The PDK used here is ASAP7 with modified .lib files: the timing, capacitance and power values were changed, while the .lef, .gds and wire RC files are unchanged. All results below are for the modified .lib, and differ from what the original PDK gives.

**config.mk**
```make
export PLATFORM = asap7
export DESIGN_NAME = mv_max_scan_ctrl
export DESIGN_NICKNAME = d
export VERILOG_FILES = /design/src/rtl/mv_scan_pkg.sv /design/src/rtl/mv_scan_addr_gen.sv /design/src/rtl/mv_max_scan_ctrl.sv
export SDC_FILE = /design/constraint.sdc
export NUM_CORES = 1
export LEC_CHECK = 0
export BUFFER_PORTS_ARGS = -buffer_cell BUFx4_ASAP7_75t_R
export CORE_UTILIZATION = 35
export CORNER = TC
export DETAILED_ROUTE_END_ITERATION = 16
export GPL_TIMING_DRIVEN = 0
export SLEW_MARGIN = 20
export SYNTH_ARGS = -nofsm -noshare
export SYNTH_HDL_FRONTEND = slang
export SYNTH_SLANG_ARGS = --single-unit
export TC_NLDM_LIB_FILES = /design/modified/asap7sc7p5t_AO_RVT_TT_nldm_211120.lib /design/modified/asap7sc7p5t_INVBUF_RVT_TT_nldm_220122.lib /design/modified/asap7sc7p5t_OA_RVT_TT_nldm_211120.lib /design/modified/asap7sc7p5t_SIMPLE_RVT_TT_nldm_211120.lib /design/modified/asap7sc7p5t_SEQ_RVT_TT_nldm_220123.lib
```
**constraint.sdc**
```tcl
# times in ps, capacitances in fF
create_clock -name iClk -period 575 [get_ports iClk]
set_input_delay 0 -clock iClk [delete_from_list [all_inputs] [get_ports iClk]]
set_output_delay 0 -clock iClk [all_outputs]
set_load 0.5 [all_outputs]
```
**src/rtl/mv_scan_pkg.sv**
```systemverilog
// Shared types and default widths for the max-scan controller.
// Optional threshold qualification is enabled by defining MV_SCAN_THRESH_EN.
package mv_scan_pkg;

    localparam int unsigned POS_W_DEF  = 13;
    localparam int unsigned DATA_W_DEF = 32;

    typedef enum logic [2:0] {
        StIdle,
        StClear,
        StRead,
        StDrain,
        StWait,
        StHold
    } scan_state_e;

endpackage

```
**src/rtl/mv_scan_addr_gen.sv**
```systemverilog
// Score RAM address counter with terminal-count detect and a one-cycle
// delayed address/valid pair that feeds the finder stream.
module mv_scan_addr_gen
    import mv_scan_pkg::*;
#(
    parameter int unsigned POS_W = POS_W_DEF
) (
    input  logic             i_clk,
    input  logic             i_reset,
    input  logic             i_clear,
    input  logic             i_read,
    input  logic [POS_W-1:0] i_num,
    output logic [POS_W-1:0] o_addr,
    output logic             o_last,
    output logic [POS_W-1:0] o_pos,
    output logic             o_valid
);

    logic [POS_W-1:0] r_cnt;
    logic [POS_W-1:0] r_pos;
    logic             r_valid;
    logic [POS_W-1:0] w_num_m1;

    // Explicit compare against N-1 so N = 2^POS_W-1 never relies on wrap-around.
    assign w_num_m1 = i_num - POS_W'(1);
    assign o_last   = (r_cnt == w_num_m1);
    assign o_addr   = r_cnt;
    assign o_pos    = r_pos;
    assign o_valid  = r_valid;

    always_ff @(posedge i_clk) begin
        if (i_reset) begin
            r_cnt   <= '0;
            r_pos   <= '0;
            r_valid <= 1'b0;
        end else begin
            if (i_clear) begin
                r_cnt <= '0;
            end else if (i_read && !o_last) begin
                r_cnt <= r_cnt + POS_W'(1);
            end
            r_valid <= i_read;
            r_pos   <= i_read ? r_cnt : '0;
        end
    end

endmodule

```
**src/rtl/mv_max_scan_ctrl.sv**
```systemverilog
// Scan controller: clears the max finder, streams the score RAM into it and
// holds the captured maximum under valid/ready. Define MV_SCAN_THRESH_EN for iThreshold.
module mv_max_scan_ctrl
    import mv_scan_pkg::*;
#(
    parameter int unsigned POS_W  = POS_W_DEF,
    parameter int unsigned DATA_W = DATA_W_DEF
) (
    input  logic              iClk,
    input  logic              iReset,
    input  logic              iStart,
    input  logic [POS_W-1:0]  iNum_pos,
    output logic              oRd_en,
    output logic [POS_W-1:0]  oRd_addr,
    input  logic [DATA_W-1:0] iRd_data,
    output logic              oRst_reg,
    output logic [POS_W-1:0]  oPosition,
    output logic [DATA_W-1:0] oData,
    input  logic [DATA_W-1:0] iMax_val,
    input  logic [POS_W-1:0]  iMax_pos,
`ifdef MV_SCAN_THRESH_EN
    input  logic [DATA_W-1:0] iThreshold,
`endif
    output logic              oBusy,
    output logic              oDone_valid,
    input  logic              iDone_ready,
    output logic [DATA_W-1:0] oResult_val,
    output logic [POS_W-1:0]  oResult_pos,
    output logic              oFound
);

    scan_state_e       r_state;
    logic [POS_W-1:0]  r_num;
    logic              r_rd_en;
    logic              r_rst_reg;
    logic              r_busy;
    logic              r_done_valid;
    logic [DATA_W-1:0] r_result_val;
    logic [POS_W-1:0]  r_result_pos;
    logic              r_found;

    logic              w_clear;
    logic              w_last;
    logic [POS_W-1:0]  w_addr;
    logic [POS_W-1:0]  w_pos;
    logic              w_valid;
    logic              w_found;

    assign w_clear = (r_state == StClear);

    mv_scan_addr_gen #(
        .POS_W (POS_W)
    ) u_addr_gen (
        .i_clk   (iClk),
        .i_reset (iReset),
        .i_clear (w_clear),
        .i_read  (r_rd_en),
        .i_num   (r_num),
        .o_addr  (w_addr),
        .o_last  (w_last),
        .o_pos   (w_pos),
        .o_valid (w_valid)
    );

`ifdef MV_SCAN_THRESH_EN
    assign w_found = (iMax_val > iThreshold);
`else
    assign w_found = (iMax_val != '0);
`endif

    // Zero data outside valid pairs can never beat the finder's maximum.
    assign oData       = w_valid ? iRd_data : '0;
    assign oPosition   = w_pos;
    assign oRd_en      = r_rd_en;
    assign oRd_addr    = w_addr;
    assign oRst_reg    = r_rst_reg;
    assign oBusy       = r_busy;
    assign oDone_valid = r_done_valid;
    assign oResult_val = r_result_val;
    assign oResult_pos = r_result_pos;
    assign oFound      = r_found;

    always_ff @(posedge iClk) begin
        if (iReset) begin
            r_state      <= StIdle;
            r_num        <= '0;
            r_rd_en      <= 1'b0;
            r_rst_reg    <= 1'b0;
            r_busy       <= 1'b0;
            r_done_valid <= 1'b0;
            r_result_val <= '0;
            r_result_pos <= '0;
            r_found      <= 1'b0;
        end else begin
            r_rst_reg <= 1'b0;
            unique case (r_state)
                StIdle: begin
                    if (iStart) begin
                        r_num     <= iNum_pos;
                        r_rst_reg <= 1'b1;
                        r_busy    <= 1'b1;
                        r_state   <= StClear;
                    end
                end
                StClear: begin
                    if (r_num == '0) begin
                        r_state <= StWait;
                    end else begin
                        r_rd_en <= 1'b1;
                        r_state <= StRead;
                    end
                end
                StRead: begin
                    if (w_last) begin
                        r_rd_en <= 1'b0;
                        r_state <= StDrain;
                    end
                end
                StDrain: begin
                    r_state <= StWait;
                end
                StWait: begin
                    // The finder never clears its position, so an all-zero scan reports 0.
                    r_result_val <= iMax_val;
                    r_result_pos <= (iMax_val == '0) ? '0 : iMax_pos;
                    r_found      <= w_found;
                    r_done_valid <= 1'b1;
                    r_state      <= StHold;
                end
                StHold: begin
                    if (iDone_ready) begin
                        r_done_valid <= 1'b0;
                        r_busy       <= 1'b0;
                        r_state      <= StIdle;
                    end
                end
                default: begin
                    r_rd_en      <= 1'b0;
                    r_busy       <= 1'b0;
                    r_done_valid <= 1'b0;
                    r_state      <= StIdle;
                end
            endcase
        end
    end

endmodule
```
**asap7_excerpts/config.mk**
```make
# Excerpt of asap7/config.mk
# A value set with ?= is a default, which the design's own settings replace.
export DONT_USE_CELLS          = *x1p*_ASAP7* *xp*_ASAP7*
export DONT_USE_CELLS          += SDF* ICG*
export IO_PLACER_H             ?= M4
export IO_PLACER_V             ?= M5
export MIN_ROUTING_LAYER       ?= M2
export MIN_CLK_ROUTING_LAYER   ?= M4
export MAX_ROUTING_LAYER       ?= M7
```
**asap7_excerpts/tech.lef**
```lef
# Excerpt of asap7/lef/asap7_tech_1x_201209.lef
LAYER M1
  TYPE ROUTING ;
  DIRECTION VERTICAL ;
  PITCH 0.036 ;
  WIDTH 0.018 ;
END M1
LAYER M2
  TYPE ROUTING ;
  DIRECTION HORIZONTAL ;
  WIDTH 0.018 ;
  PITCH 0.045 0.036 ;
END M2
LAYER M3
  TYPE ROUTING ;
  DIRECTION VERTICAL ;
  PITCH 0.036 ;
  WIDTH 0.018 ;
END M3
LAYER M4
  TYPE ROUTING ;
  DIRECTION HORIZONTAL ;
  PITCH 0.048 ;
  WIDTH 0.024 ;
END M4
LAYER M5
  TYPE ROUTING ;
  DIRECTION VERTICAL ;
  PITCH 0.048 ;
  WIDTH 0.024 ;
END M5
LAYER M6
  TYPE ROUTING ;
  DIRECTION HORIZONTAL ;
  PITCH 0.064 ;
  WIDTH 0.032 ;
END M6
LAYER M7
  TYPE ROUTING ;
  DIRECTION VERTICAL ;
  PITCH 0.064 ;
  WIDTH 0.032 ;
  TYPE ROUTING ;
  DIRECTION VERTICAL ;
END M7
# Excerpt of asap7/lef/asap7sc7p5t_28_R_1x_220121a.lef
SITE asap7sc7p5t
  CLASS CORE ;
  SIZE 0.054 BY 0.270 ;
END asap7sc7p5t
```
**asap7_excerpts/setRC.tcl**
```tcl
# Excerpt of asap7/setRC.tcl
# Resistance in kohm and capacitance in fF, per um of wire. Final timing uses extracted values instead.
set_layer_rc -layer M2 -resistance 4.62311E-02 -capacitance 1.84542E-01
set_layer_rc -layer M3 -resistance 3.63251E-02 -capacitance 1.53955E-01
set_layer_rc -layer M4 -resistance 2.03083E-02 -capacitance 1.89434E-01
set_layer_rc -layer M5 -resistance 1.93005E-02 -capacitance 1.71593E-01
set_layer_rc -layer M6 -resistance 1.18619E-02 -capacitance 1.76146E-01
set_layer_rc -layer M7 -resistance 1.25311E-02 -capacitance 1.47030E-01
set_wire_rc -signal -resistance 3.23151E-02 -capacitance 1.73323E-01
set_wire_rc -clock -resistance 5.13971E-02 -capacitance 1.44549E-01
```
**asap7_excerpts/modified/cells.lib**
```liberty
/* modified .lib (not the original values) */
/* An excerpt, not the whole library; the values are the modified ones that the flow read. It holds,
   for a selection of cell families, the type with the most instances after synthesis (run 1). It
   also covers part of the worst setup path after layout (run 1). Delay tables are given for some
   arcs of that path, cut to the rows and columns near its slews and loads. Of an arc's conditions,
   only those that set its delay on the path are kept. Further tables are examples, with their first
   few index points only. Units and nominal conditions, the same in each file, are given once.
   Everything else is left out. */
/* /design/modified/asap7sc7p5t_AO_RVT_TT_nldm_211120.lib (modified) */
library (asap7sc7p5t_AO_RVT_TT_nldm_211120) {
  delay_model : table_lookup;
  capacitive_load_unit (1,ff);
  leakage_power_unit : "1pW";
  time_unit : "1ps";
  voltage_unit : "1V";
  input_threshold_pct_fall : 50;
  input_threshold_pct_rise : 50;
  nom_voltage : 0.7;
  output_threshold_pct_fall : 50;
  output_threshold_pct_rise : 50;
  slew_lower_threshold_pct_fall : 10;
  slew_lower_threshold_pct_rise : 10;
  slew_upper_threshold_pct_fall : 90;
  slew_upper_threshold_pct_rise : 90;
  lu_table_template (delay_template_7x7_x1) {
    variable_1 : input_net_transition;
    variable_2 : total_output_net_capacitance;
  }
  cell (AO21x1_ASAP7_75t_R) {
    area : 0.08748;
    leakage_power () {
      value : 107.986;
    }
    pin (Y) {
      direction : output;
      function : "(A1 * A2) + (B)";
    }
    pin (A1) {
      direction : input;
      capacitance : 0.611627;
      rise_capacitance : 0.611627;
      fall_capacitance : 0.602227;
    }
    pin (A2) {
      direction : input;
      capacitance : 0.627022;
      rise_capacitance : 0.627022;
      fall_capacitance : 0.626571;
    }
    pin (B) {
      direction : input;
      capacitance : 0.627811;
      rise_capacitance : 0.620961;
      fall_capacitance : 0.627811;
    }
  }
  cell (AO221x1_ASAP7_75t_R) {
    area : 0.1458;
    pin (Y) {
      direction : output;
      function : "(A1 * A2) + (B1 * B2) + (C)";
      timing () {
        related_pin : "A2";
        timing_sense : positive_unate;
        timing_type : combinational;
        when : "(A1 * B1 * !B2 * !C)";
        cell_fall (delay_template_7x7_x1) {
          index_1 ("10, 20, 40, 80");
          index_2 ("0.72, 1.44, 2.88");
          values ( \
            "45.484, 50.8028, 59.594", \
            "48.7808, 54.1067, 62.9149", \
            "54.5296, 59.874, 68.6837", \
            "62.9894, 68.5823, 77.6637" \
          );
        }
      }
    }
    pin (A1) {
      direction : input;
      capacitance : 0.519101;
      rise_capacitance : 0.511413;
      fall_capacitance : 0.519101;
    }
    pin (A2) {
      direction : input;
      capacitance : 0.481367;
      rise_capacitance : 0.478931;
      fall_capacitance : 0.481367;
    }
    pin (B1) {
      direction : input;
      capacitance : 0.56962;
      rise_capacitance : 0.56941;
      fall_capacitance : 0.56962;
    }
    pin (B2) {
      direction : input;
      capacitance : 0.533449;
      rise_capacitance : 0.533449;
      fall_capacitance : 0.527346;
    }
    pin (C) {
      direction : input;
      capacitance : 0.529824;
      rise_capacitance : 0.522777;
      fall_capacitance : 0.529824;
    }
  }
}
/* /design/modified/asap7sc7p5t_INVBUF_RVT_TT_nldm_220122.lib (modified) */
library (asap7sc7p5t_INVBUF_RVT_TT_nldm_211120) {
  lu_table_template (delay_template_7x7_x1) {
    variable_1 : input_net_transition;
    variable_2 : total_output_net_capacitance;
  }
  power_lut_template (power_template_7x7_x1) {
    variable_1 : input_transition_time;
    variable_2 : total_output_net_capacitance;
  }
  cell (BUFx2_ASAP7_75t_R) {
    area : 0.0729;
    leakage_power () {
      value : 80.4913;
    }
    pin (Y) {
      direction : output;
      function : "A";
      internal_power () {
        related_pin : "A";
        rise_power (power_template_7x7_x1) {
          index_1 ("5, 10");
          index_2 ("1.44, 2.88");
          values ( \
            "0.196386, 0.205778", \
            "0.192267, 0.200879" \
          );
        }
      }
    }
    pin (A) {
      direction : input;
      capacitance : 0.609078;
      rise_capacitance : 0.609078;
      fall_capacitance : 0.609022;
    }
  }
  cell (BUFx6f_ASAP7_75t_R) {
    area : 0.1458;
    pin (Y) {
      direction : output;
      function : "A";
      timing () {
        related_pin : "A";
        timing_sense : positive_unate;
        timing_type : combinational;
        cell_fall (delay_template_7x7_x1) {
          index_1 ("5, 10, 20, 40");
          index_2 ("2.88, 5.76");
          values ( \
            "14.4288, 16.4749", \
            "16.0941, 18.1419", \
            "19.347, 21.3658", \
            "24.8191, 26.9381" \
          );
        }
      }
    }
    pin (A) {
      direction : input;
      capacitance : 1.37127;
      rise_capacitance : 1.36993;
      fall_capacitance : 1.37127;
    }
  }
  cell (INVx1_ASAP7_75t_R) {
    area : 0.04374;
    leakage_power () {
      value : 36.3227;
    }
    pin (Y) {
      direction : output;
      function : "!A";
      timing () {
        related_pin : "A";
        timing_sense : negative_unate;
        timing_type : combinational;
        cell_rise (delay_template_7x7_x1) {
          index_1 ("5, 10");
          index_2 ("0.72, 1.44");
          values ( \
            "7.32158, 10.4317", \
            "9.22132, 12.3129" \
          );
        }
      }
    }
    pin (A) {
      direction : input;
      capacitance : 0.607529;
      rise_capacitance : 0.607529;
      fall_capacitance : 0.607254;
    }
  }
}
/* /design/modified/asap7sc7p5t_OA_RVT_TT_nldm_211120.lib (modified) */
library (asap7sc7p5t_OA_RVT_TT_nldm_211120) {
  lu_table_template (delay_template_7x7_x1) {
    variable_1 : input_net_transition;
    variable_2 : total_output_net_capacitance;
  }
  power_lut_template (power_template_7x7_x1) {
    variable_1 : input_transition_time;
    variable_2 : total_output_net_capacitance;
  }
  cell (OA211x2_ASAP7_75t_R) {
    area : 0.11664;
    leakage_power () {
      value : 163.199;
    }
    pin (Y) {
      direction : output;
      function : "(A1 * B * C) + (A2 * B * C)";
      timing () {
        related_pin : "B";
        timing_sense : positive_unate;
        timing_type : combinational;
        when : "(A1 * A2 * C)";
        cell_fall (delay_template_7x7_x1) {
          index_1 ("10, 20");
          index_2 ("1.44, 2.88");
          values ( \
            "34.2569, 38.0166", \
            "37.3263, 41.0679" \
          );
        }
      }
      internal_power () {
        related_pin : "C";
        when : "(!A1 * A2 * B)";
        rise_power (power_template_7x7_x1) {
          index_1 ("5, 10");
          index_2 ("1.44, 2.88");
          values ( \
            "0.275501, 0.28455", \
            "0.272615, 0.281869" \
          );
        }
      }
    }
    pin (A1) {
      direction : input;
      capacitance : 0.444164;
      rise_capacitance : 0.439642;
      fall_capacitance : 0.444164;
    }
    pin (A2) {
      direction : input;
      capacitance : 0.470386;
      rise_capacitance : 0.470152;
      fall_capacitance : 0.470386;
    }
    pin (B) {
      direction : input;
      capacitance : 0.358369;
      rise_capacitance : 0.358369;
      fall_capacitance : 0.35267;
    }
    pin (C) {
      direction : input;
      capacitance : 0.368053;
      rise_capacitance : 0.368053;
      fall_capacitance : 0.360229;
    }
  }
}
/* /design/modified/asap7sc7p5t_SIMPLE_RVT_TT_nldm_211120.lib (modified) */
library (asap7sc7p5t_SIMPLE_RVT_TT_nldm_211120) {
  lu_table_template (delay_template_7x7_x1) {
    variable_1 : input_net_transition;
    variable_2 : total_output_net_capacitance;
  }
  cell (AND2x2_ASAP7_75t_R) {
    area : 0.08748;
    leakage_power () {
      value : 130.314;
    }
    pin (Y) {
      direction : output;
      function : "(A * B)";
    }
    pin (A) {
      direction : input;
      capacitance : 0.531659;
      rise_capacitance : 0.531659;
      fall_capacitance : 0.517113;
    }
    pin (B) {
      direction : input;
      capacitance : 0.578954;
      rise_capacitance : 0.578627;
      fall_capacitance : 0.578954;
    }
  }
  cell (AND3x4_ASAP7_75t_R) {
    area : 0.20412;
    pin (Y) {
      direction : output;
      function : "(A * B * C)";
      timing () {
        related_pin : "B";
        timing_sense : positive_unate;
        timing_type : combinational;
        cell_rise (delay_template_7x7_x1) {
          index_1 ("20, 40, 80, 160");
          index_2 ("2.88, 5.76, 11.52, 23.04");
          values ( \
            "36.3573, 41.2865, 49.4974, 63.9538", \
            "41.5226, 46.4703, 54.7985, 69.2881", \
            "49.398, 54.494, 62.9242, 77.6435", \
            "59.7821, 65.1258, 73.7314, 88.543" \
          );
        }
      }
    }
    pin (A) {
      direction : input;
      capacitance : 1.0944;
      rise_capacitance : 1.09284;
      fall_capacitance : 1.0944;
    }
    pin (B) {
      direction : input;
      capacitance : 1.04813;
      rise_capacitance : 1.04813;
      fall_capacitance : 1.00801;
    }
    pin (C) {
      direction : input;
      capacitance : 1.08327;
      rise_capacitance : 1.08327;
      fall_capacitance : 1.04199;
    }
  }
  cell (NAND2x1_ASAP7_75t_R) {
    area : 0.08748;
    leakage_power () {
      value : 68.4266;
    }
    pin (Y) {
      direction : output;
      function : "(!A) + (!B)";
      timing () {
        related_pin : "A";
        timing_sense : negative_unate;
        timing_type : combinational;
        cell_rise (delay_template_7x7_x1) {
          index_1 ("5, 10, 20");
          index_2 ("0.72, 1.44, 2.88");
          values ( \
            "15.0468, 19.3449, 27.7281", \
            "17.5341, 21.9733, 30.3285", \
            "22.8385, 27.194, 35.6527" \
          );
        }
      }
    }
    pin (A) {
      direction : input;
      capacitance : 1.26743;
      rise_capacitance : 1.26743;
      fall_capacitance : 1.22108;
    }
    pin (B) {
      direction : input;
      capacitance : 1.26762;
      rise_capacitance : 1.26572;
      fall_capacitance : 1.26762;
    }
  }
  cell (NOR2x1_ASAP7_75t_R) {
    area : 0.08748;
    leakage_power () {
      value : 59.0852;
    }
    pin (Y) {
      direction : output;
      function : "(!A * !B)";
      timing () {
        related_pin : "A";
        timing_sense : negative_unate;
        timing_type : combinational;
        cell_rise (delay_template_7x7_x1) {
          index_1 ("5, 10");
          index_2 ("0.72, 1.44, 2.88");
          values ( \
            "9.78094, 12.7377, 18.5626", \
            "11.3655, 14.3456, 20.2008" \
          );
        }
      }
    }
    pin (A) {
      direction : input;
      capacitance : 1.20163;
      rise_capacitance : 1.15649;
      fall_capacitance : 1.20163;
    }
    pin (B) {
      direction : input;
      capacitance : 1.22062;
      rise_capacitance : 1.22062;
      fall_capacitance : 1.21765;
    }
  }
  cell (OR2x2_ASAP7_75t_R) {
    area : 0.08748;
    leakage_power () {
      value : 118.647;
    }
    pin (Y) {
      direction : output;
      function : "(A) + (B)";
    }
    pin (A) {
      direction : input;
      capacitance : 0.638463;
      rise_capacitance : 0.624277;
      fall_capacitance : 0.638463;
    }
    pin (B) {
      direction : input;
      capacitance : 0.656163;
      rise_capacitance : 0.656163;
      fall_capacitance : 0.654644;
    }
  }
  cell (OR5x1_ASAP7_75t_R) {
    area : 0.11664;
    pin (Y) {
      direction : output;
      function : "(A) + (B) + (C) + (D) + (E)";
      timing () {
        related_pin : "C";
        timing_sense : positive_unate;
        timing_type : combinational;
        cell_fall (delay_template_7x7_x1) {
          index_1 ("40, 80");
          index_2 ("0.72, 1.44, 2.88");
          values ( \
            "53.0237, 57.8585, 65.5489", \
            "59.7852, 64.7696, 72.6924" \
          );
        }
      }
    }
    pin (A) {
      direction : input;
      capacitance : 0.650993;
      rise_capacitance : 0.650993;
      fall_capacitance : 0.649274;
    }
    pin (B) {
      direction : input;
      capacitance : 0.59178;
      rise_capacitance : 0.577277;
      fall_capacitance : 0.59178;
    }
    pin (C) {
      direction : input;
      capacitance : 0.589688;
      rise_capacitance : 0.574768;
      fall_capacitance : 0.589688;
    }
    pin (D) {
      direction : input;
      capacitance : 0.590481;
      rise_capacitance : 0.575872;
      fall_capacitance : 0.590481;
    }
    pin (E) {
      direction : input;
      capacitance : 0.637489;
      rise_capacitance : 0.621821;
      fall_capacitance : 0.637489;
    }
  }
  cell (XNOR2x2_ASAP7_75t_R) {
    area : 0.16038;
    pin (Y) {
      direction : output;
      function : "(A * B) + (!A * !B)";
      timing () {
        related_pin : "B";
        timing_sense : negative_unate;
        timing_type : combinational;
        when : "!A";
        cell_fall (delay_template_7x7_x1) {
          index_1 ("20, 40, 80");
          index_2 ("1.44, 2.88, 5.76");
          values ( \
            "48.1801, 52.7726, 60.2553", \
            "53.1239, 57.7103, 65.187", \
            "60.2168, 64.77, 72.2238" \
          );
        }
      }
    }
    pin (A) {
      direction : input;
      capacitance : 1.07965;
      rise_capacitance : 1.07492;
      fall_capacitance : 1.07965;
    }
    pin (B) {
      direction : input;
      capacitance : 1.04379;
      rise_capacitance : 1.04379;
      fall_capacitance : 0.927705;
    }
  }
  cell (XOR2x2_ASAP7_75t_R) {
    area : 0.16038;
    leakage_power () {
      value : 189.043;
    }
    pin (Y) {
      direction : output;
      function : "(A * !B) + (!A * B)";
    }
    pin (A) {
      direction : input;
      capacitance : 1.02213;
      rise_capacitance : 0.931453;
      fall_capacitance : 1.02213;
    }
    pin (B) {
      direction : input;
      capacitance : 1.07895;
      rise_capacitance : 1.07895;
      fall_capacitance : 1.07041;
    }
  }
}
/* /design/modified/asap7sc7p5t_SEQ_RVT_TT_nldm_220123.lib (modified) */
library (asap7sc7p5t_SEQ_RVT_TT_nldm_220123) {
  lu_table_template (delay_template_7x7) {
    variable_1 : input_net_transition;
    variable_2 : total_output_net_capacitance;
  }
  power_lut_template (passive_power_template_7x1) {
    variable_1 : input_transition_time;
  }
  cell (DFFHQNx1_ASAP7_75t_R) {
    area : 0.2916;
    leakage_power () {
      value : 153.924;
    }
    pin (QN) {
      direction : output;
      function : "IQN";
      timing () {
        related_pin : "CLK";
        timing_sense : non_unate;
        timing_type : rising_edge;
        cell_rise (delay_template_7x7) {
          index_1 ("20, 40");
          index_2 ("5.76, 11.52, 23.04");
          values ( \
            "82.6731, 107.726, 156.117", \
            "88.4018, 113.469, 161.843" \
          );
        }
      }
    }
    pin (CLK) {
      direction : input;
      capacitance : 0.417768;
      rise_capacitance : 0.417531;
      fall_capacitance : 0.417768;
      internal_power () {
        when : "(!D * !QN)";
        fall_power (passive_power_template_7x1) {
          index_1 ("5, 10, 20");
          values ( \
            "0.614006, 0.610333, 0.604021" \
          );
        }
      }
    }
    pin (D) {
      direction : input;
      capacitance : 0.491763;
      rise_capacitance : 0.491763;
      fall_capacitance : 0.489021;
    }
    ff (IQN,IQNN) {
      clocked_on : "CLK";
      next_state : "!D";
    }
  }
}
```
# results with the modified .lib
# Yosys cells after proc, flatten, opt, wreduce, memory -nomap -nowiden
# Index checks and enable logic that the tools add are counted.
# totals
inputBits	94
out_inout_bits	108
register_bits	93
word_cells	61
# op_classes
n_eq_ne	10
reduce_logical	17
mux	15
n_addsub	2
bitwise_logic	5
# op_table
operator	count
$logic_not A32 Y1	1
$mux W32	1
$reduce_bool A32 Y1	1
$pmux W3 S6	1
$add A13 B1 Y13 const B	1
$eq A13 B13 Y1	1
$logic_not A13 Y1	1
$mux W13	1
$sub A13 B1 Y13 const B	1
$mux W3	4
$reduce_or A4 Y1	3
$pmux W1 S3	3
$reduce_and A3 Y1	3
$eq A3 B2 Y1 const B	2
$eq A3 B3 Y1 const B	2
$ne A2 B2 Y1 const B	3
$reduce_or A2 Y1	3
$mux W1	5
$not A1 Y1	5
$reduce_and A2 Y1	2
$eq A3 B1 Y1 const B	1
$logic_not A3 Y1	1
$ne A2 B1 Y1 const B	1
$logic_and A1 B1 Y1	1
$logic_not A1 Y1	1

# Longest topological paths before layout
# Gate-level depths: netlist (run 1).
# logic_depth
word_depth	4
mapped_depth	9

# By module
# Synthesis (run 1) repeated with hierarchy kept, for this count alone.
# hier_totals
cells_unflattened	602
hier_area_um2	71.573
# modules_own_cells
mod	instances	area_each_um2	cells_each
mv_max_scan_ctrl	1	47.866	412
mv_scan_addr_gen	1	23.707	190

# Worst setup path before layout (run 1)
# OpenSTA, ideal clock, no wires.
# synth_timing
kind	register -> register
startpoint	register r_num[3]
endpoint	register r_state[2]
path_buffers	1
arrival_time_ps	435.2
path_stages_with_launch	9
required_time_ps	570.0
synth_period_minus_slack_ps	440.2
setup_slack_ps	134.8
path_cell_list	DFFHQNx1 AND3x2 AND4x1 XNOR2x2 OR5x1 OR5x1 AO221x1 OA211x2 BUFx6f
# synth_via
elab_chain_cells	4
elab_cells_between_ends	7
cone_classes	add/sub: 1; eq/ne: 2; mux: 2; reduce/logical: 2
# synth_lines
element	line	text
from (decl)	mv_max_scan_ctrl.sv:33	logic [POS_W-1:0] r_num;
from (signal assigned)	mv_max_scan_ctrl.sv:99	r_num <= iNum_pos;
$sub A13 B1 Y13	mv_scan_addr_gen.sv:25	assign w_num_m1 = i_num - POS_W'(1);
$eq A13 B13 Y1	mv_scan_addr_gen.sv:26	assign o_last = (r_cnt == w_num_m1);
$ne A2 B1 Y1 (no source line)	-	
$reduce_and A3 Y1 (no source line)	-	
to (signal assigned)	mv_max_scan_ctrl.sv:85	r_state <= StIdle;
to (signal assigned)	mv_max_scan_ctrl.sv:102	r_state <= StClear;
to (signal assigned)	mv_max_scan_ctrl.sv:107	r_state <= StWait;
to (decl)	mv_max_scan_ctrl.sv:32	scan_state_e r_state;
# Parallel ways exist; a longest one is shown, timed or not.
# A chain may end at the register's enable or synchronous reset.

# Final worst setup path (run 1)
# layout_timing
startpoint	register r_num[1]
endpoint	register r_state[2]
# Same word-level chain as after synthesis.

# Use of the excerpt's cells after synthesis (run 1)
# synth_cell_usage
cell_type	count	area_um2
DFFHQNx1	93	27.119
INVx1	85	3.718
BUFx2	72	5.249
AND2x2	55	4.811
OA211x2	48	5.599
OR2x2	33	2.887
NAND2x1	26	2.274
AO21x1	24	2.100
NOR2x1	18	1.575
OR5x1	9	1.050
XOR2x2	8	1.283
XNOR2x2	6	0.962
AND3x4	1	0.204
AO221x1	1	0.146
BUFx6f	1	0.146
other types (18)	82	9.331
all cells	562	68.453

# Worst setup path after layout (run 1), arc by arc
# With extracted wires. A load is pins plus wire; the timer also models wire resistance, so a delay can differ from the table's value at that load.
# layout_path_start
kind	register -> register
launch_clk_at_ps	59.2
# layout_path_arcs
cell_type	arc	edges	input_wire_delay_ps	in_slew_ps	fanout	load_cap_fF	arc_delay_ps	out_arrival_ps
DFFHQNx1	CLK to QN	rise to rise	0.0	23.5	7	6.50	86.5	145.7
AND3x4	B to Y	rise to rise	0.7	73.2	5	5.91	53.1	199.5
AND4x1	B to Y	rise to rise	0.7	26.4	1	1.12	40.8	241.0
XNOR2x2	B to Y	rise to fall	0.1	22.2	1	0.75	46.5	287.6
OR5x1	B to Y	fall to fall	0.1	11.9	4	4.25	62.4	350.1
OR5x1	C to Y	fall to fall	0.5	45.4	3	2.78	65.8	416.4
AO221x1	A2 to Y	fall to fall	0.4	33.5	1	0.49	51.0	467.7
OA211x2	B to Y	fall to fall	0.0	16.7	1	1.43	36.3	504.0
BUFx6f	A to Y	fall to fall	0.1	14.2	1	0.54	15.8	520.0
# layout_path_end
arrival_time_ps	520.0
required_time_ps	631.8
setup_slack_ps	111.8

# results with the modified .lib
==> results of run 1 <==
-- cell families after synthesis --
logic type      after synthesis  share of synthesized area
simple gates                193                      0.262
compound gates               97                      0.160
buf+inv                     160                      0.136
xor+xnor                     19                     0.0456
flops                        93                      0.396
-- cells in the mapped netlist, drive strengths merged --
master  count  area [sq um]
AND5        1         0.292
AO21       24          2.10
OR4         7         0.714
AND4        9         0.962
AND3       25          2.32
AO221       1         0.146
OR5         9          1.05
NAND2      27          2.42
AOI21       2         0.233
INV        85          3.72
NAND3       1         0.160
OA21        2         0.204
AO22       13          1.71
DFFHQN     93          27.1
NOR2       18          1.57
AND2       55          4.81
XNOR2      11          1.84
OAI21       5         0.583
OR2        33          2.89
OR3         7         0.612
OA211      48          5.60
OA31        1         0.219
NOR3        1         0.160
XOR2        8          1.28
AOI211      1         0.175
BUF        75          5.57
-- worst max path at each step --
| stage | startpoint | endpoint | slack [ps] |
|---|---|---|---|
| global placement | r_num[3] | r_state[2] | 116 |
| floorplan | r_num[3] | r_state[2] | 135 |
| finish | r_num[1] | r_state[2] | 112 |
| CTS | r_num[1] | r_state[2] | 113 |
| detailed placement | r_num[3] | r_state[2] | 117 |
| global route | r_num[1] | r_state[2] | 106 |
-- metal layers --
metal | up-vias | part of all wire | routed length [um]
M3 | 345 | 0.45 | 758
M5 | 0 | 0.065 | 110
M2 | 2829 | 0.41 | 681
M4 | 127 | 0.077 | 130
M1 | 2277 | - | -
M6 | 0 | 0 | 0
M7 | - | 0 | 0
-- critical path: stages (launching register included) --
cell and delay (ps):
DFFHQNx1 87, AND3x4 53, AND4x1 41, XNOR2x2 47
OR5x1 62, OR5x1 66, AO221x1 51, OA211x2 36
BUFx6f 16
-- per-stage QoR --
step	instance area [sq um]	setup WS (ps)	hold slack [ps]
floorplan	68.5	135	-3.58
global placement	91.9	116	24.8
detailed placement	91.9	117	24.7
CTS	95.8	113	0.161
global route	96.4	106	0.507
finish	96.4	112	3.70
-- report_power, final --
part / switching, mW / leakage (nW) / internal, mW
Clock: 0.0626 / 1.30 / 0.0526
Combinational: 0.170 / 58.9 / 0.276
Sequential: 0.0306 / 13.8 / 0.282
Total: 0.264 / 74.0 / 0.610
-- placed cells by master, fill, tap and decap left out, types with 3 or more instances in the layout --
| cell | synthesis | routed |
|---|---|---|
| AND2x2 | 55 | 55 |
| AND3x1 | 23 | 23 |
| AND4x1 | 6 | 6 |
| AND4x2 | 3 | 3 |
| AO21x1 | 24 | 24 |
| AO22x1 | 13 | 13 |
| BUFx2 | 72 | 110 |
| BUFx4 | 0 | 210 |
| DFFHQNx1 | 93 | 93 |
| INVx1 | 85 | 86 |
| NAND2x1 | 26 | 26 |
| NOR2x1 | 18 | 18 |
| OA211x2 | 48 | 48 |
| OAI21x1 | 5 | 5 |
| OR2x2 | 33 | 33 |
| OR3x1 | 7 | 7 |
| OR4x1 | 7 | 7 |
| OR5x1 | 9 | 9 |
| XNOR2x1 | 5 | 5 |
| XNOR2x2 | 6 | 6 |
| XOR2x2 | 8 | 8 |
-- what timing repair did --
action	CTS	global route
hold endpoints to repair	32	8
hold buffers	30	8
setup buffers	0	0
setup endpoints to repair	0	0
-- cell type report --
cell class	count	area (sq um)
Sequential cell	93	27.1
Multi-Input combinational cell	309	32.0
Clock buffer	11	1.36
Clock inverter	4	0.335
Tap cell	102	2.97
Buffer	75	5.57
Timing Repair Buffer	239	23.3
Inverter	85	3.72
Fill cell	986	95.4
==> run_results.csv, run 1 <==
group,metric,value,unit
sta,tns,0,ps
flow_run,maxCapViolations,0,
route,firstDrtPassIters,4,
logic_synthesis,synth_cell_type_count,33,
clock_network,cts_max_path_buffers,2,
sta,maxSlewViolCount,0,
grt,grt_pass1_wl,2640,um
floorplanning,die_w,16.0,um
sta,tightest_slew,137,ps
floorplanning,pin_count,202,
grt,use_m4,0.0246,
sta,setup_viol,0,
grt,grt_use_m3,0.149,
grt,grt_use_total,0.0790,
sta,hold_viol,0,
min_path,hold_path_class,"in2reg",
worst_setup_path,r2r_end,"r_state[2]",
worst_setup_path,reg2reg_depth,8,
place,place_congestion,0.558,
pwr,ir_drop,2280,uV
final_layout,final_nets,906,
worst_setup_path,reg2reg_from,"r_num[1]",
sta,relSlewSlack,0.572,
sta,grt_setup_unrepaired,"no",
logic_synthesis,synth_warnings,1,
grt,gr-max-usage-layer,"M2",
route,avgViaCountPerCell,6.08,
worst_setup_path,r2r_setup_slack,112,ps
clock_network,cts_tree,"done",
final_layout,drive_gt1_frac,0.598,
floorplanning,die_h,16.0,um
place,detailed_place_hpwl,1340,um
pwr,powerDensity,9060,nW/um^2
final_layout,diodes,0,
grt,grt-ovfl-total,0,
sta,clock.fmax,2.16,GHz
floorplanning,die_area,256,sq um
logic_synthesis,syn_avg_cell_area,0.122,sq um
logic_synthesis,syn_area,68.5,sq um
grt,grt_pass1_vias,5310,
outcome,outcome,"complete, no violations",
place,io_buffers,201,
floorplanning,num_rows,51,
clock_network,clk_latency,60,ps
logic_synthesis,ys_ff_latch,93,
final_layout,largest_register_ff_count,32,
route,dr.first_iter.drc_count,83,
route,vias,5578,
route,routedWlPerCell,1.83,um
clock_network,cts_max_level,3,
route,drtAntennaViolNets,0,
worst_setup_path,required,632,ps
worst_setup_path,arrival,520,ps
grt,grt_max_degree,16,
floorplanning,start_util,0.357,
grt,m2_usage,0.177,
sta,skew,4.74,ps
route,drc,0,
sta,post-route-period-util,0.806,
clock_network,clockRootBuffer,"BUFx4",
final_layout,stdcell_count,918,
route,routed_wl,1680,um
place,place_inst,865,
sta,period_needed,463,ps
worst_setup_path,cp-start-kind,"flop",
min_path,hold_start,"iReset",
logic_synthesis,ys_seq_area_frac,0.396,
logic_synthesis,synth_cells,562,
min_path,min_to,"oBusy",
clock_network,cts_inserted_buffers,9,
worst_setup_path,worst-path-max-fanout,7,
final_layout,final_core_utilization,0.503,
clock_network,clk_transition_reported_paths,23,ps
worst_setup_path,crit_type,"reg2reg",
floorplanning,core-area,192,sq um
final_layout,syn_to_final_growth,40.8,%
pwr,power.total,873,uW
logic_synthesis,syn_nets,656,
min_path,hold_depth,5,
worst_setup_path,end_kind,"flop",
clock_network,ctsResizeCount,0,
clock_network,clock_sinks,93,
pwr,leakagePower,74.0,nW
Note: power is estimated with default switching activity, not from simulation.
==> run 2, diff against run 1 <==
==> constraint.sdc (replaced) <==
# times in ps, capacitances in fF
create_clock -name iClk -period 390 [get_ports iClk]
set_input_delay 0 -clock iClk [delete_from_list [all_inputs] [get_ports iClk]]
set_output_delay 0 -clock iClk [all_outputs]
set_load 0.5 [all_outputs]
# results with the modified .lib
==> run 2 against run 1 <==
Compared with the run above: the flow now finishes with violations (setup timing); fmax is 14% higher; critical endpoint is now u_addr_gen.o_addr[3]; highest routed layer unchanged; register-to-register slack got worse by 130 ps; sequential share of layout area fell by 1.2 points; largest power group unchanged.
==> run_results.csv, run 2 (synthesis results as in run 1) <==
group,metric,value,unit
route,drc,0,
clock_network,clk_transition_reported_paths,24,ps
sta,tightest_slew,139,ps
floorplanning,die_area,256,sq um
route,drtAntennaViolNets,0,
worst_setup_path,worst-path-max-fanout,5,
place,place_inst,865,
final_layout,final_nets,949,
sta,grt_setup_unrepaired,"yes",
worst_setup_path,crit_slowest_cell,"DFFHQNx2",
route,firstDrtPassIters,3,
final_layout,layout_common_cells,"BUFx4, BUFx2, DFFHQNx1, INVx1, AND2x2",
grt,grt_pass1_vias,5704,
clock_network,clock_sinks,93,
worst_setup_path,path_buf_inv,3,
min_path,hold_path_class,"in2reg",
place,detailed_place_hpwl,1380,um
route,routed_wl,1760,um
sta,hold_viol,0,
sta,maxSlewViolCount,0,
grt,grt-ovfl-total,0,
outcome,violations,"setup timing",
place,place_congestion,0.555,
final_layout,diodes,0,
sta,setup_ws,-15.9,ps
sta,skew,4.55,ps
worst_setup_path,arrival,453,ps
final_layout,final_common_cell,"BUFx4",
flow_run,maxCapViolations,0,
floorplanning,pin_count,202,
clock_network,clk_latency,60,ps
worst_setup_path,crit_type,"reg2reg",
sta,clock.fmax,2.46,GHz
worst_setup_path,cp-start-kind,"flop",
route,routedWlPerCell,1.83,um
clock_network,cts_inserted_buffers,9,
grt,grt_use_total,0.0817,
clock_network,cts_max_level,3,
floorplanning,die_w,16.0,um
floorplanning,start_util,0.357,
worst_setup_path,critPathMaxStageDelay,75,ps
final_layout,largest_register_ff_count,32,
floorplanning,num_rows,51,
pwr,leakagePower,78.6,nW
grt,grt_max_degree,16,
sta,post-route-period-util,1.04,
clock_network,clockRootBuffer,"BUFx4",
sta,relSlewSlack,0.564,
pwr,power.total,1.40,mW
place,io_buffers,201,
route,dr.first_iter.drc_count,78,
clock_network,cts_max_path_buffers,2,
worst_setup_path,path_cells,"AND3x4 -> AND4x1 -> XNOR2x2 -> OR5x1 -> BUFx3 -> OA31x2 -> BUFx6f -> BUFx12f -> NAND2x2 -> AND3x1",
outcome,outcome,"finished, violations left",
worst_setup_path,end_kind,"flop",
pwr,ir_drop,3680,uV
final_layout,drive_gt1_frac,0.636,
route,vias,5760,
clock_network,cts_tree,"done",
worst_setup_path,required,437,ps
final_layout,fillers,1049,
final_layout,stdcell_count,962,
sta,period_needed,406,ps
grt,grt_pass1_wl,2730,um
floorplanning,core-area,192,sq um
pwr,powerDensity,13800,nW/um^2
final_layout,postLayoutCellArea,101,sq um
final_layout,syn_to_final_growth,47.7,%
place,placed_cell_area,92.8,sq um
sta,setup_viol,14,
floorplanning,die_h,16.0,um
worst_setup_path,crit_family,"simple AND/OR/NAND/NOR gates",
route,avgViaCountPerCell,5.99,
## run 2: changes by cell type in the layout (fill, tap and decap cells not counted), moves of 3 or more
cell / before / now
BUFx2: 110 / 113
DFFHQNx1: 93 / 88
NAND2x2: 1 / 9
NAND2x1: 26 / 18
BUFx3: 2 / 38
DFFHQNx2: 0 / 5
## run 2: metal layers
layer / up-vias / GRT usage / part of all wire / wire length (um)
M7: - / 0 / 0 / 0
M6: 0 / 0 / 0 / 0
M5: 0 / 0.0419 / 0.075 / 132
M4: 131 / 0.0269 / 0.077 / 135
M3: 323 / 0.158 / 0.46 / 804
M2: 2941 / 0.174 / 0.39 / 684
M1: 2365 / - / - / -
## run 2: report_power, final
group          leakage, nW  total (mW)  internal, mW  switching, mW
sequential            13.9       0.452         0.417         0.0353
combinational         63.6       0.795         0.499          0.296
clock                 1.07       0.151        0.0594         0.0919
## run 2: metrics by stage
step / hold WS (ps) / worst slack (ps) / setup TNS, ps / utilization
after floorplan: -3.58 / -35.2 / -187 / -
after global placement: 25.5 / -54.3 / -452 / 0.484
after detailed placement: 25.5 / -54.3 / -450 / 0.484
after CTS: 0.0680 / -17.0 / -135 / 0.522
after global routing: 0.373 / -24.3 / -277 / 0.527
final: 2.61 / -15.9 / -168 / 0.527
## run 2: repair_timing
action | 4_1_cts | 5_1_grt
hold buffers | 37 | 4
gates cloned | 1 | 1
hold endpoints to repair | 31 | 4
setup endpoints to repair | 13 | 15
setup buffers | 32 | 7
pin swaps | 14 | 10
resized for setup | 9 | 1
## run 2: area by class of cell
cell class | count | area [sq um] | area share
Buffer | 74 | 5.66 | 0.0560
Clock buffer | 10 | 1.04 | 0.0102
Clock inverter | 6 | 0.452 | 0.00447
Inverter | 85 | 3.72 | 0.0368
Multi-Input combinational cell | 309 | 32.7 | 0.323
Sequential cell | 93 | 27.2 | 0.269
Tap cell | 102 | 2.97 | 0.0294
Timing Repair Buffer | 283 | 27.4 | 0.271
## run 2: worst reg2reg max path, delay by kind of cell, from the launching register on
family	cells	stage delay, ps
DFF	1	75
xor gates and xnor gates	1	46
and+or+nand+nor	5	183
AOI/OAI and AO/OA	1	25
buffers and inverters	3	64
## run 2: final timing paths
path	from	end	slack, ps	cells after the start
max	r_num[3]	u_addr_gen.o_addr[3]	-16	10
min	iReset	oBusy	3	5
max reg2reg	r_num[3]	u_addr_gen.o_addr[3]	-16	10
min reg2reg	u_addr_gen.o_addr[6]	u_addr_gen.o_pos[6]	72	1
==> run 3, diff against run 2 <==
--- a/config.mk
+++ b/config.mk
@@ -5,6 +5,7 @@
 export SDC_FILE = /design/constraint.sdc
 export NUM_CORES = 1
 export LEC_CHECK = 0
+export ABC_AREA = 1
 export BUFFER_PORTS_ARGS = -buffer_cell BUFx4_ASAP7_75t_R
 export CORE_UTILIZATION = 35
 export CORNER = TC
# results with the modified .lib
==> run 3 against run 2 <==
Compared with the run above: hold slack improved by 3.0 ps; design area grew 9.1%; total power shrank 1.4%; clock skew decreased by 0.77 ps; via count increased by 5.6%; flip-flop and latch count unchanged; critical path depth grew 4; the flow now finishes without violations; register-to-register slack gained 30 ps; non-clock buffer count increased by 2; clock-buffer cell count up 1.
==> run_results.csv, run 3 <==
group,metric,value,unit
worst_setup_path,worst-path-max-fanout,10,
pwr,ir_drop,3740,uV
worst_setup_path,required,447,ps
logic_synthesis,ys_ff_latch,93,
floorplanning,die_area,284,sq um
sta,tightest_slew,104,ps
route,drc,0,
final_layout,syn_to_final_growth,43.0,%
logic_synthesis,synth_common_cells,"INVx1, DFFHQNx1, NOR2x1",
logic_synthesis,synth_warnings,1,
place,place_congestion,0.537,
final_layout,layout_common_cells,"BUFx4, INVx1, BUFx2, DFFHQNx1, NOR2x1",
sta,period_needed,376,ps
floorplanning,pin_count,202,
sta,grt_setup_unrepaired,"no",
logic_synthesis,synth.most_common_cell,"INVx1",
route,dr.first_iter.drc_count,75,
pwr,powerDensity,12500,nW/um^2
pwr,power.total,1.38,mW
grt,grt-ovfl-total,0,
logic_synthesis,synth_cell_type_count,36,
route,drtAntennaViolNets,0,
grt,grt_use_total,0.0758,
logic_synthesis,ys_top_cells_by_area,"DFFHQNx1, INVx1, NOR2x1",
sta,setup_ws,14.0,ps
route,vias,6083,
final_layout,postLayoutCellArea,110,sq um
sta,relSlewSlack,0.676,
final_layout,drive_gt1_frac,0.536,
floorplanning,num_rows,54,
place,io_buffers,201,
sta,maxSlewViolCount,0,
grt,grt_pass1_vias,5822,
logic_synthesis,syn_area,77.1,sq um
grt,grt_max_degree,18,
final_layout,final_common_cell,"BUFx4",
logic_synthesis,synth_top_area_cell,"DFFHQNx1",
logic_synthesis,ys_seq_area_frac,0.352,
sta,post-route-period-util,0.964,
final_layout,largest_register_ff_count,32,
clock_network,cts_max_level,3,
logic_synthesis,async_flop_share,0,
outcome,outcome,"complete, no violations",
logic_synthesis,synth-main-ff-cell,"DFFHQNx1",
route,routed_wl,1730,um
final_layout,final_nets,1093,
logic_synthesis,syn_avg_cell_area,0.112,sq um
floorplanning,core-area,216,sq um
floorplanning,start_util,0.357,
worst_setup_path,crit_type,"reg2reg",
grt,grt_pass1_wl,2770,um
min_path,hold_path_class,"in2reg",
clock_network,cts_max_path_buffers,2,
logic_synthesis,syn_nets,783,
clock_network,clock_sinks,93,
clock_network,clockRootBuffer,"BUFx4",
final_layout,diodes,0,
place,post-place-ws,-9.69,ps
place,placed_cell_area,101,sq um
clock_network,clk_transition_reported_paths,26,ps
sta,skew,3.78,ps
logic_synthesis,synth_cells,689,
sta,setup_viol,0,
worst_setup_path,arrival,433,ps
flow_run,maxCapViolations,0,
worst_setup_path,cp-start-kind,"flop",
place,detailed_place_hpwl,1390,um
sta,clock.fmax,2.66,GHz
floorplanning,die_w,16.8,um
route,routedWlPerCell,1.56,um
sta,hold_viol,0,
clock_network,cts_tree,"done",
logic_synthesis,synth_top_area_frac,0.352,
route,firstDrtPassIters,3,
route,avgViaCountPerCell,5.47,
pwr,leakagePower,82.7,nW
clock_network,clk_latency,60,ps
floorplanning,die_h,16.8,um
worst_setup_path,end_kind,"flop",
clock_network,cts_inserted_buffers,9,
## run 3: changes by cell type in the layout (fill, tap and decap cells not counted), sizes merged, moves of 15 or more
cell   before  now
OA21        2   36
AND2       55   35
OAI21       5   36
OAI22       0   15
INV        91  209
NOR2       18   59
OA211      48   30
OR2        33    1
## run 3: area by class of cell
class	count	area [sq um]
Multi-Input combinational cell	332	35.9
Timing Repair Buffer	299	27.8
Clock buffer	11	1.56
Fill cell	1157	105
Inverter	204	9.27
Clock inverter	5	0.481
Tap cell	108	3.15
Buffer	60	4.88
Sequential cell	93	27.2
## run 3: report_power, final
group | switching, mW | internal (mW)
Clock | 0.101 | 0.0930
Sequential | 0.0359 | 0.399
Combinational | 0.324 | 0.426
## run 3: layer usage
layer / share of wire / wire length [um] / up-vias / GRT usage
M4: 0.12 / 212 / 81 / 0.0446
M5: 0.044 / 77 / 0 / 0.0237
M3: 0.44 / 753 / 302 / 0.144
M2: 0.40 / 687 / 3034 / 0.160
M1: - / - / 2666 / -
M7: 0 / 0 / - / 0
M6: 0 / 0 / 0 / 0
## run 3: per-stage QoR
step / hold slack, ps / instances / util / TNS, ps
detailed placement: 25.8 / 998 / 0.467 / -90.2
floorplan: -3.58 / 689 / - / 0
CTS: 0.194 / 1102 / 0.507 / 0
global placement: 25.8 / 998 / 0.467 / -84.7
finish: 5.57 / 1112 / 0.511 / 0
global route: 0.859 / 1112 / 0.511 / 0
## run 3: logic make-up after synthesis
kind of cell,share of synthesized area
simple gates,0.220
compound gates,0.207
flops,0.352
buf+inv,0.183
xor+xnor,0.0376
## run 3: worst max-delay path, stage by stage, from the launching register on
cell,delay [ps]
DFFHQNx2,84
NAND2x2,43
NOR2x2,27
AND2x4,35
XOR2x1,34
OAI21x1,11
NOR2x1,16
OAI21x1,12
OAI21x1,14
BUFx6f,22
BUFx12f,22
NAND2x2,17
INVx2,10
OAI21x1,13
INVx2,7
## run 3: path summary, 6_finish.rpt
path	start	endpoint	slack, ps	cells past startpoint
hold reg to reg	oResult_val[7]	oResult_val[7]	68	2
setup / recovery	r_num[0]	u_addr_gen.o_addr[8]	14	14
hold / removal	iDone_ready	r_state[2]	6	6
setup reg to reg	r_num[0]	u_addr_gen.o_addr[8]	14	14
## run 3: timing repair
item,CTS,global route
hold buffers,86,3
endpoints found under the hold margin,51,3
gates resized for setup,3,5
setup endpoints to repair,12,13
gates cloned,0,0
pin swaps,1,4
setup buffers,2,7
